`config.mk`:
```
export PLATFORM = asap7
export DESIGN_NAME = regfile_wb_ctrl
export DESIGN_NICKNAME = d
export VERILOG_FILES = /design/src/rtl/regfile_pkg.sv /design/src/rtl/regfile_scoreboard.sv /design/src/rtl/regfile_wb_ctrl.sv
export SDC_FILE = /design/constraint.sdc
export NUM_CORES = 1
export LEC_CHECK = 0
export BUFFER_PORTS_ARGS = -buffer_cell BUFx2_ASAP7_75t_R
export CELL_PAD_IN_SITES_DETAIL_PLACEMENT = 1
export CELL_PAD_IN_SITES_GLOBAL_PLACEMENT = 1
export CORE_ASPECT_RATIO = 1.1
export CORE_MARGIN = 2
export CORE_UTILIZATION = 35
export CORNER = WC
export DETAILED_ROUTE_END_ITERATION = 7
export PLACE_DENSITY = 0.8
export REMOVE_ABC_BUFFERS = 1
export SETUP_SLACK_MARGIN = 15.0
export SLEW_MARGIN = 20
export SYNTH_ARGS = -nofsm -noshare
export SYNTH_HDL_FRONTEND = slang
export SYNTH_HIERARCHICAL = 1
export SYNTH_MINIMUM_KEEP_SIZE = 0
export SYNTH_SLANG_ARGS = --single-unit
```
`constraint.sdc`:
```
# times in ps, capacitances in fF
create_clock -name clk -period 360 [get_ports clk]
set_input_delay 0 -clock clk [delete_from_list [all_inputs] [get_ports clk]]
set_output_delay 0 -clock clk [all_outputs]
set_load 2 [all_outputs]
```
`src/rtl/regfile_pkg.sv`:
```
// Shared constants and types for the register-file writeback controller.
// Optional forwarding build: REGFILE_WB_CTRL_BYPASS_EN.
package regfile_pkg;

  localparam int XLEN_DEF = 32;
  localparam int REG_AW   = 5;
  localparam int NUM_REGS = 32;
  localparam int SCW      = 4;

  typedef logic [REG_AW-1:0] reg_idx_t;

  typedef enum logic {
    SRC_ALU = 1'b0,
    SRC_MEM = 1'b1
  } wb_src_e;

  function automatic logic [NUM_REGS-1:0] onehot(
    input reg_idx_t r
  );
    return NUM_REGS'(1) << r;
  endfunction

endpackage

```
`src/rtl/regfile_scoreboard.sv`:
```
// Pending-load scoreboard: per-register pending bits, hazard lookup, sticky error.
// With REGFILE_WB_CTRL_BYPASS_EN a completing load write masks its own hazard.
module regfile_scoreboard
  import regfile_pkg::*;
#(
  parameter int XLEN = XLEN_DEF
) (
  input  logic            clk,
  input  logic            rst_n,
  input  logic            rsv_valid,
  input  reg_idx_t        rsv_rd,
  input  logic            mem_hs,
  input  reg_idx_t        mem_rd,
  input  logic            rf_wen,
  input  reg_idx_t        rf_dsel,
  input  wb_src_e         wr_src,
  input  reg_idx_t        chk_s1sel,
  input  reg_idx_t        chk_s2sel,
`ifdef REGFILE_WB_CTRL_BYPASS_EN
  input  logic [XLEN-1:0] rf_d,
  output logic            fwd1_hit,
  output logic            fwd2_hit,
  output logic [XLEN-1:0] fwd_data,
`endif
  output logic            hazard,
  output logic            sb_err
);

  logic [NUM_REGS-1:0] pend_q;
  logic [NUM_REGS-1:0] pend_d;
  logic [NUM_REGS-1:0] set_m;
  logic [NUM_REGS-1:0] clr_m;
  logic                rsv_set;
  logic                clr_en;
  logic                err_d;
  logic                p1;
  logic                p2;

  always_comb begin
    rsv_set = rsv_valid && (rsv_rd != '0);
    clr_en  = rf_wen && (wr_src == SRC_MEM);
    set_m   = rsv_set ? onehot(rsv_rd) : '0;
    clr_m   = clr_en ? onehot(rf_dsel) : '0;
    // set wins over a same-cycle clear; x0 never pends
    pend_d  = ((pend_q & ~clr_m) | set_m)
            & ~onehot(reg_idx_t'(0));
    err_d   = (rsv_set && pend_q[rsv_rd])
           || (mem_hs && (mem_rd != '0)
               && !pend_q[mem_rd]);
    p1      = (chk_s1sel != '0) && pend_q[chk_s1sel];
    p2      = (chk_s2sel != '0) && pend_q[chk_s2sel];
  end

`ifdef REGFILE_WB_CTRL_BYPASS_EN
  always_comb begin
    fwd1_hit = clr_en && (chk_s1sel != '0)
            && (chk_s1sel == rf_dsel);
    fwd2_hit = clr_en && (chk_s2sel != '0)
            && (chk_s2sel == rf_dsel);
    fwd_data = rf_d;
    hazard   = (p1 && !fwd1_hit) || (p2 && !fwd2_hit);
  end
`else
  always_comb begin
    hazard = p1 || p2;
  end
`endif

  always_ff @(posedge clk or negedge rst_n) begin
    if (!rst_n) begin
      pend_q <= '0;
      sb_err <= 1'b0;
    end else begin
      pend_q <= pend_d;
      if (err_d) sb_err <= 1'b1;
    end
  end

endmodule

```
`src/rtl/regfile_wb_ctrl.sv`:
```
// Writeback arbiter between ALU and load ports with anti-starvation and output stage.
// Optional forwarding ports under REGFILE_WB_CTRL_BYPASS_EN.
module regfile_wb_ctrl
  import regfile_pkg::*;
#(
  parameter int STARVE_LIMIT = 4,
  parameter int XLEN         = XLEN_DEF
) (
  input  logic            clk,
  input  logic            rst_n,
  input  logic            alu_valid,
  output logic            alu_ready,
  input  reg_idx_t        alu_rd,
  input  logic [XLEN-1:0] alu_data,
  input  logic            mem_valid,
  output logic            mem_ready,
  input  reg_idx_t        mem_rd,
  input  logic [XLEN-1:0] mem_data,
  input  logic            rsv_valid,
  input  reg_idx_t        rsv_rd,
  input  reg_idx_t        chk_s1sel,
  input  reg_idx_t        chk_s2sel,
`ifdef REGFILE_WB_CTRL_BYPASS_EN
  output logic            fwd1_hit,
  output logic            fwd2_hit,
  output logic [XLEN-1:0] fwd_data,
`endif
  output logic            hazard,
  output logic            sb_err,
  output logic            rf_wen,
  output reg_idx_t        rf_dsel,
  output logic [XLEN-1:0] rf_d
);

  localparam logic [SCW-1:0] LIMIT = SCW'(STARVE_LIMIT);

  logic [SCW-1:0] starve_cnt;
  logic           alu_win;
  logic           alu_hs;
  logic           mem_hs;
  wb_src_e        wr_src;

  // mem has priority unless the ALU has waited LIMIT cycles
  always_comb begin
    alu_win   = alu_valid
             && (!mem_valid || (starve_cnt == LIMIT));
    alu_ready = rst_n && alu_win;
    mem_ready = rst_n && mem_valid && !alu_win;
    alu_hs    = alu_valid && alu_ready;
    mem_hs    = mem_valid && mem_ready;
  end

  always_ff @(posedge clk or negedge rst_n) begin
    if (!rst_n) begin
      starve_cnt <= '0;
    end else if (alu_hs) begin
      starve_cnt <= '0;
    end else if (alu_valid && (starve_cnt != LIMIT)) begin
      starve_cnt <= starve_cnt + 1'b1;
    end
  end

  always_ff @(posedge clk or negedge rst_n) begin
    if (!rst_n) begin
      rf_wen  <= 1'b0;
      rf_dsel <= '0;
      rf_d    <= '0;
      wr_src  <= SRC_ALU;
    end else begin
      rf_wen <= 1'b0;
      if (alu_hs) begin
        rf_wen  <= (alu_rd != '0);
        rf_dsel <= alu_rd;
        rf_d    <= alu_data;
        wr_src  <= SRC_ALU;
      end else if (mem_hs) begin
        rf_wen  <= (mem_rd != '0);
        rf_dsel <= mem_rd;
        rf_d    <= mem_data;
        wr_src  <= SRC_MEM;
      end
    end
  end

  regfile_scoreboard #(
    .XLEN (XLEN)
  ) u_sb (
    .clk       (clk),
    .rst_n     (rst_n),
    .rsv_valid (rsv_valid),
    .rsv_rd    (rsv_rd),
    .mem_hs    (mem_hs),
    .mem_rd    (mem_rd),
    .rf_wen    (rf_wen),
    .rf_dsel   (rf_dsel),
    .wr_src    (wr_src),
    .chk_s1sel (chk_s1sel),
    .chk_s2sel (chk_s2sel),
`ifdef REGFILE_WB_CTRL_BYPASS_EN
    .rf_d      (rf_d),
    .fwd1_hit  (fwd1_hit),
    .fwd2_hit  (fwd2_hit),
    .fwd_data  (fwd_data),
`endif
    .hazard    (hazard),
    .sb_err    (sb_err)
  );

endmodule

```
==> results of run 1 <==
report_power, final:
group | internal (W) | switching (W)
clock network | 0.0000524 | 0.0000801
logic | 0.000243 | 0.000216
registers | 0.000253 | 0.0000515
total | 0.000548 | 0.000348
routing by layer:
metal | vias up | GRT usage | part of all wire
M7 | - | 0 | 0
M6 | 0 | 0 | 0
M5 | 0 | 0.0147 | 0.019
M4 | 65 | 0.0581 | 0.15
M3 | 766 | 0.213 | 0.51
M2 | 4762 | 0.200 | 0.32
M1 | 3015 | - | -
layout make-up:
| cell class | count | share of cell area |
|---|---|---|
| well taps | 118 | 0.0296 |
| repair buffers | 418 | 0.289 |
| clock buffers | 10 | 0.00966 |
| clock inverters | 6 | 0.00502 |
| inverters | 99 | 0.0381 |
| tie cells | 75 | 0.0282 |
| multi-input cells | 410 | 0.355 |
| flip-flops and latches | 75 | 0.245 |
worst min-delay path by stage:
| stage | endpoint | slack (ps) | cells after the start |
|---|---|---|---|
| finish | u_sb/pend_q[8]$_DFF_PN0_ | 5 | 4 |
| global route | rf_dsel[0]$_DFFE_PN0P_ | 0.05 | 4 |
| CTS | rf_dsel[4]$_DFFE_PN0P_ | 0.2 | 4 |
| detailed placement | rf_dsel[4]$_DFFE_PN0P_ | -2 | 1 |
| global placement | rf_dsel[4]$_DFFE_PN0P_ | -2 | 1 |
| floorplan | rf_d[0]$_DFFE_PN0P_ | -28 | 0 |
cells by family (layout without fill, tap and decap cells):
logic type,after synthesis,after routing,synth area share
simple gates,216,216,0.233
compound gates,192,192,0.258
buf+inv,177,533,0.164
flops,75,75,0.341
other cells,2,75,0.00105
xor+xnor,2,2,0.00385
repair_timing:
item	in CTS	in global routing
hold buffers	173	1
pin swaps	12	19
resized for setup	26	27
cloned	2	3
setup endpoints to repair	38	54
endpoints found under the hold margin	136	1
setup buffers	11	11
per-stage QoR:
step,utilization,setup slack [ps]
after floorplan,-,-85.9
after global routing,0.499,-155
after global placement,0.419,-39.1
after CTS,0.489,-137
after detailed placement,0.419,-45.4
final,0.499,-141
registers in the layout, summed over array words and instances, names as in the netlist:
name         cells
starve_cnt       4
rf_d            32
rf_wen           1
u_sb/pend_q     31
rf_dsel          5
u_sb/sb_err      1
wr_src           1
worst min-delay path: cells and delay by family:
family	cells	cell delay, ps
AO/OA/AOI/OAI	1	35
buffers and inverters	3	91
cells in the mapped netlist, drive strengths merged:
master | n | area [um2]
OAI21 | 16 | 1.87
OA21 | 7 | 0.714
TIEHI | 2 | 0.0875
OA211 | 85 | 9.91
DFFASRHQN | 75 | 28.4
BUF | 78 | 9.27
AO32 | 3 | 0.350
OR4 | 8 | 0.816
INV | 99 | 4.37
AO21 | 53 | 4.64
OR2 | 1 | 0.0875
AO221 | 7 | 1.02
NOR2 | 13 | 1.20
OR5 | 2 | 0.233
AND4 | 10 | 1.05
OR3 | 55 | 4.81
AND2 | 12 | 1.11
NAND2 | 91 | 7.96
AND5 | 1 | 0.117
XNOR2 | 2 | 0.321
AO31 | 2 | 0.467
AND3 | 23 | 2.01
AOI21 | 15 | 1.75
AOI211 | 2 | 0.350
OA31 | 2 | 0.437
==> flow_summary.ini, run 1 <==
[placed_design]
io_buffers = 135
place_area_um2 = 97.7
place_congestion = 0.576
hpwl_um = 2030
dpl.cell_count = 996

[synth]
synth_cell_types = 34
seq_area_frac_synth = 0.341
avgSynthCellArea_um2 = 0.126
syn_area_um2 = 83.4
synth-seq-cells = 75
yosysWarnings = 33
syn_inst = 664

[setup_path]
setup.worst_path.start = u_sb/pend_q[3]$_DFF_PN0_
end_kind = primary output
arrival_ps = 501
path_cells = NAND2x1, OA211x2, OR3x1, OA211x2, OA21x2, AO221x1, BUFx3
cp.required_ps = 360
path_buf_inv = 1
max_stage_delay_ps = 116
path_class = register to primary output
crit_top_cell = OA211x2
reg2reg_setup_slack_ps = -74
timing.rr.end = rf_d[24]$_DFFE_PN0P_
cp_max_fo = 3
reg2regPathDepth = 8
crit_cells = 7
crit_family = compound AO/OA/AOI/OAI gates
r2r_start = starve_cnt[2]$_DFFE_PN0P_
crit_path_top_delay_cell = DFFASRHQNx1
startpoint_type = register
crit_end = hazard

[routing]
dr_wl_m3_um = 1770
dr.pass1.iters = 5
postRouteAntennaNets = 0
via_per_inst = 7.11
drt-m2-wl_um = 1130
vias = 8608
wl_per_cell_um = 2.89
drc = 0
m4_length_um = 522
drtIter0Drc = 146
wl_um = 3500

[floorplan]
core_area_um2 = 233
start_util = 0.358
die_x_um = 18.7
die_y_um = 20.2
fp.dieArea_um2 = 378
ios = 136
fp-row-count = 59

[timing]
tightest_slew_ps = 245
whs_ps = 4.75
hold_viol = 0
slew_violations = 0
fmax_ghz = 2.00
worst_slack_ps = -141
finClkSkew_ps = 8.06
fin_tns_setup_ps = -2158
maxSlewHeadroom = 0.234
rsz0062_at_grt = yes
setup_viol = 43
period_needed_ps = 501
fin_crit_sh = 1.39

[clocking]
h-tree-depth = 3
cts_buffers = 9
cts_buffer_depth = 2
cts_root_buffer = BUFx4
clkLatencyLatePin_ps = 98
cts.clk_slew.worst_paths_ps = 40
clock_sinks = 75
cts_tree = built

[layout]
final_cell_area_um2 = 116
fillCellCount = 1770
area_growth_pct = 39.4
instances_no_fill = 1211
final_common_cell = BUFx2
nets = 1182
multi_input_area_um2 = 41.3
layout_common_cells = 365 x BUFx2, 95 x INVx1, 90 x NAND2x1
drive_gt1_frac = 0.507
n_antenna_cell = 0
regArea_um2 = 28.4

[min_path]
hold_start = rsv_rd[1]
hold_class = input port to register

[run_status]
violations = setup timing
outcome = complete, but fails checks

[grt]
grtUsageTotal = 0.100
grt_pass1_vias = 7912
grt_pass1_wl_um = 4710
overflow = 0
grt_max_degree = 40

[pwr]
peakVddDrop_mv = 2.67
p_per_area_nw_per_um2 = 7720
power.total_w = 0.000897
leakagePower_nw = 1220

[flow_run]
cap_violations = 0
(Power assumes the default switching activity.)
==> run 2: changes to the inputs <==
--- a/config.mk
+++ b/config.mk
@@ -13,9 +13,10 @@
 export CORE_UTILIZATION = 35
 export CORNER = WC
 export DETAILED_ROUTE_END_ITERATION = 7
-export PLACE_DENSITY = 0.8
+export PLACE_DENSITY = 0.78
 export REMOVE_ABC_BUFFERS = 1
 export SETUP_SLACK_MARGIN = 15.0
+export SKIP_CTS_REPAIR_TIMING = 1
 export SLEW_MARGIN = 20
 export SYNTH_ARGS = -nofsm -noshare
 export SYNTH_HDL_FRONTEND = slang
==> constraint.sdc (replaced) <==
# times in ps, capacitances in fF
create_clock -name clk -period 535 [get_ports clk]
set_input_delay 0 -clock clk [delete_from_list [all_inputs] [get_ports clk]]
set_output_delay 0 -clock clk [all_outputs]
set_load 2 [all_outputs]
==> flow_summary.ini, run 2 (synthesis results as in run 1) <==
[run_status]
outcome = complete, no violations

[setup_path]
startpoint_type = register
setup.worst_path.start = u_sb/pend_q[3]$_DFF_PN0_
r2r_start = starve_cnt[2]$_DFFE_PN0P_
crit_path_top_delay_cell = DFFASRHQNx1
end_kind = primary output
cp.required_ps = 535
path_class = register to primary output
reg2reg_setup_slack_ps = 76
crit_top_cell = OA211x2
max_stage_delay_ps = 114
arrival_ps = 507
cp_max_fo = 4
path_cells = NAND2x1, OA211x2, OR3x1, OA211x2, OA21x2, AO221x1, BUFx3

[min_path]
hold_start = alu_valid
hold_class = input port to register

[clocking]
clock_sinks = 75
cts.clk_slew.worst_paths_ps = 39
cts_buffer_depth = 2
cts_tree = built
clkLatencyLatePin_ps = 95
cts_root_buffer = BUFx4
cts_buffers = 9
h-tree-depth = 3

[timing]
tightest_slew_ps = 233
setup_viol = 0
hold_viol = 0
whs_ps = 0.0543
period_needed_ps = 507
finClkSkew_ps = 8.32
fin_crit_sh = 0.948
fmax_ghz = 1.97
rsz0062_at_grt = no
slew_violations = 0
fin_tns_setup_ps = 0
maxSlewHeadroom = 0.272

[routing]
highest_layer = M5
via_per_inst = 6.95
drtIter0Drc = 170
vias = 7591
wl_per_cell_um = 2.55
dr.pass1.iters = 4
wl_um = 2790
dr_wl_m3_um = 1310
drc = 0
m4_length_um = 448
drt-m2-wl_um = 954
postRouteAntennaNets = 0

[floorplan]
core_area_um2 = 233
start_util = 0.358
fp.dieArea_um2 = 378
fp-row-count = 59
die_y_um = 20.2
ios = 136
die_x_um = 18.7

[layout]
nets = 1064
multi_input_area_um2 = 41.2
largest-register = rf_d
area_growth_pct = 25.4
fillCellCount = 1632
largest_register_ffs = 32
layout_common_cells = 291 x BUFx2, 96 x INVx1, 91 x NAND2x1
top_regs = rf_d: 32 flops, u_sb/pend_q: 31 flops, rf_dsel: 5 flops
n_antenna_cell = 0
final_cell_area_um2 = 105
drive_gt1_frac = 0.444
regArea_um2 = 28.4
final_common_cell = BUFx2

[pwr]
power.switching_w = 0.000209
p_per_area_nw_per_um2 = 5340
p_seq_frac = 0.376
p_comb_frac = 0.466
power.clock.fraction = 0.158
p_sw_frac = 0.375
peakVddDrop_mv = 1.38
leakagePower_nw = 954
internal_power_w = 0.000348

[grt]
grt_pass1_vias = 6158
grt_max_degree = 49
overflow = 0
grtUsageTotal = 0.0749
grt_pass1_wl_um = 3540

[placed_design]
io_buffers = 135
place_area_um2 = 91.2
place_congestion = 0.570
hpwl_um = 1880

[flow_run]
cap_violations = 0
-- run 2: changes by cell type in the layout (fill, tap and decap cells not counted), sizes merged --
cell / previous run / this run
BUF: 428 / 312
INV: 105 / 102
-- run 2: critical path: cells and delay by family (launching register included) --
family	cells	cell delay (ps)
AND/OR/NAND/NOR	2	68
flip-flops	1	114
AO/OA/AOI/OAI	4	201
buffers and inverters	1	31
-- run 2: final timing paths --
path,endpoint,cells past startpoint
max in group asynchronous,rf_d[29]$_DFFE_PN0P_,4
min reg2reg,wr_src$_DFFE_PN0P_,1
min in group asynchronous,rf_d[31]$_DFFE_PN0P_,4
max,hazard,7
max reg2reg,rf_d[5]$_DFFE_PN0P_,6
min,starve_cnt[1]$_DFFE_PN0P_,4
-- run 2: cell type report --
class                           count  share of cell area
Tie cell                           75              0.0314
Timing Repair Buffer              300               0.211
Clock inverter                      3             0.00237
Sequential cell                    75               0.272
Inverter                           99              0.0418
Tap cell                          118              0.0329
Multi-Input combinational cell    410               0.394
Clock buffer                       12              0.0141
-- run 2: per-layer routing --
layer | up-vias | track usage
M7 | - | 0
M6 | 0 | 0
M5 | 0 | 0.0164
M4 | 56 | 0.0624
M3 | 543 | 0.135
M2 | 4214 | 0.157
M1 | 2778 | -
-- run 2: through the flow --
stage | cells | util | setup WS (ps) | total power [W]
after floorplan | 659 | - | 89.1 | 0.000368
after global placement | 918 | 0.391 | 112 | 0.000431
after detailed placement | 918 | 0.391 | 110 | 0.000432
after CTS | 933 | 0.399 | 14.4 | 0.000518
after global routing | 1092 | 0.449 | 12.5 | 0.000576
final | 1092 | 0.449 | 27.6 | 0.000558
-- run 2: power by group through the flow --
stage / clock network [W] / registers [W] / logic, W
4_1_cts: 0.0000884 / 0.000212 / 0.000217
3_3_place_gp: 0 / 0.000215 / 0.000215
2_1_floorplan: 0 / 0.000207 / 0.000161
6_report: 0.0000880 / 0.000210 / 0.000260
3_5_place_dp: 0 / 0.000216 / 0.000216
5_1_grt: 0.0000920 / 0.000212 / 0.000272
==> run 3: changes to the inputs <==
--- a/config.mk
+++ b/config.mk
@@ -10,14 +10,13 @@
 export CELL_PAD_IN_SITES_GLOBAL_PLACEMENT = 1
 export CORE_ASPECT_RATIO = 1.1
 export CORE_MARGIN = 2
-export CORE_UTILIZATION = 35
+export CORE_UTILIZATION = 44
 export CORNER = WC
 export DETAILED_ROUTE_END_ITERATION = 7
-export PLACE_DENSITY = 0.78
+export PLACE_DENSITY = 0.92
 export REMOVE_ABC_BUFFERS = 1
 export SETUP_SLACK_MARGIN = 15.0
 export SKIP_CTS_REPAIR_TIMING = 1
-export SLEW_MARGIN = 20
 export SYNTH_ARGS = -nofsm -noshare
 export SYNTH_HDL_FRONTEND = slang
 export SYNTH_HIERARCHICAL = 1
==> flow_summary.ini, run 3 (synthesis results as in run 1) <==
[floorplan]
ios = 136
die_x_um = 17.1
fp-row-count = 52
fp.dieArea_um2 = 316
start_util = 0.454
die_y_um = 18.4
core_area_um2 = 183

[pwr]
leakagePower_nw = 941
power.switching_w = 0.000219
p_sw_frac = 0.387
p_per_area_nw_per_um2 = 5470
p_seq_frac = 0.376
p_comb_frac = 0.458
internal_power_w = 0.000346
power.clock.fraction = 0.166
peakVddDrop_mv = 1.40

[setup_path]
path_cells = BUFx3, NAND2x1, OA211x2, OR3x1, AND3x1, OR3x1, AO221x1, BUFx3
startpoint_type = register
path_class = register to primary output
cp.required_ps = 535
path_buf_inv = 2
max_stage_delay_ps = 118
crit_family = simple AND/OR/NAND/NOR gates
crit_path_top_delay_cell = DFFASRHQNx1
end_kind = primary output
cp_max_fo = 5
arrival_ps = 507

[layout]
largest_register_ffs = 32
drive_gt1_frac = 0.437
n_antenna_cell = 0
largest-register = rf_d
area_growth_pct = 24.1
layout_common_cells = 278 x BUFx2, 96 x INVx1, 91 x NAND2x1
nets = 1051
fillCellCount = 1457
top_regs = rf_d: 32 flops, u_sb/pend_q: 31 flops, rf_dsel: 5 flops
final_common_cell = BUFx2
instances_no_fill = 1066

[grt]
grtUsageTotal = 0.0867
grt_pass1_wl_um = 3510
grt_pass1_vias = 6309
overflow = 0
grt_max_degree = 50

[routing]
wl_per_cell_um = 2.86
drc = 0
postRouteAntennaNets = 0
via_per_inst = 7.52
vias = 8012
dr.pass1.iters = 4
wl_um = 3050
drtIter0Drc = 244

[clocking]
cts_buffer_depth = 2
clkLatencyLatePin_ps = 95
cts_tree = built
clock_sinks = 75
cts.clk_slew.worst_paths_ps = 39
cts_root_buffer = BUFx4
cts_buffers = 9
h-tree-depth = 3

[timing]
slew_violations = 0
finClkSkew_ps = 7.89
period_needed_ps = 507
fin_crit_sh = 0.947
fin_tns_setup_ps = 0
maxSlewHeadroom = 0.180
fmax_ghz = 1.97
setup_viol = 0
hold_viol = 0
rsz0062_at_grt = yes
tightest_slew_ps = 262

[run_status]
outcome = complete, no violations

[placed_design]
place_congestion = 0.585
dpl.cell_count = 904
io_buffers = 135
hpwl_um = 1840

[flow_run]
cap_violations = 0

[min_path]
hold_class = input port to register
-- run 3: cell types whose count changed in the layout (fill, tap and decap cells not counted) --
cell          change
BUFx6f            -1
BUFx2            -13
BUFx3             +1
CKINVDCx5p33      +1
-- run 3: layout make-up --
cell class / count / area, um2 / share of cell area
clock inverter: 4 / 0.569 / 0.00549
clock buffer: 12 / 1.47 / 0.0142
tap: 104 / 3.03 / 0.0293
tie: 75 / 3.28 / 0.0317
multi-input combinational: 410 / 41.2 / 0.398
timing repair buffer: 287 / 21.1 / 0.204
inverter: 99 / 4.37 / 0.0423
sequential: 75 / 28.4 / 0.275
-- run 3: metrics by stage --
stage	util	power, W	setup slack, ps	hold WS (ps)	area [um2]
6_report	0.564	0.000566	28.3	1.19	103
5_1_grt	0.564	0.000580	11.7	2.83	103
4_1_cts	0.506	0.000520	19.4	-81.6	92.8
3_5_place_dp	0.495	0.000431	117	28.4	90.8
3_3_place_gp	0.495	0.000427	118	29.0	90.8
2_1_floorplan	-	0.000368	89.1	-28.2	77.3
-- run 3: routing by layer --
metal	vias to the layer above	GRT usage	routed length (um)
M1	2753	-	-
M2	4394	0.164	920
M5	0	0.0226	125
M6	0	0	0
M4	106	0.0718	533
M3	759	0.168	1470
M7	-	0	0
-- run 3: worst min-delay path, cell delays in order --
cell	delay (ps)
BUFx2	19
BUFx2	39
NOR2x1	28
AO21x1	35
-- run 3: path summary, 6_finish.rpt --
| path | cells past startpoint | end | startpoint | slack (ps) |
|---|---|---|---|---|
| max in group asynchronous | 4 | u_sb/pend_q[21]$_DFF_PN0_ | rst_n | 423 |
| worst max register to register | 7 | u_sb/sb_err$_DFFE_PN0P_ | starve_cnt[2]$_DFFE_PN0P_ | 57 |
| min in group asynchronous | 4 | rf_d[29]$_DFFE_PN0P_ | rst_n | 19 |
| worst max-delay path | 8 | hazard | u_sb/pend_q[3]$_DFF_PN0_ | 28 |
| worst min register to register | 1 | wr_src$_DFFE_PN0P_ | wr_src$_DFFE_PN0P_ | 90 |
| worst min-delay path | 4 | u_sb/pend_q[28]$_DFF_PN0_ | rsv_rd[0] | 1 |
-- run 3: power groups by stage --
stage	combinational (W)	sequential (W)	clock [W]
6_report	0.000260	0.000213	0.0000937
5_1_grt	0.000270	0.000214	0.0000960
4_1_cts	0.000216	0.000212	0.0000914
3_5_place_dp	0.000215	0.000215	0
3_3_place_gp	0.000213	0.000214	0
2_1_floorplan	0.000161	0.000207	0
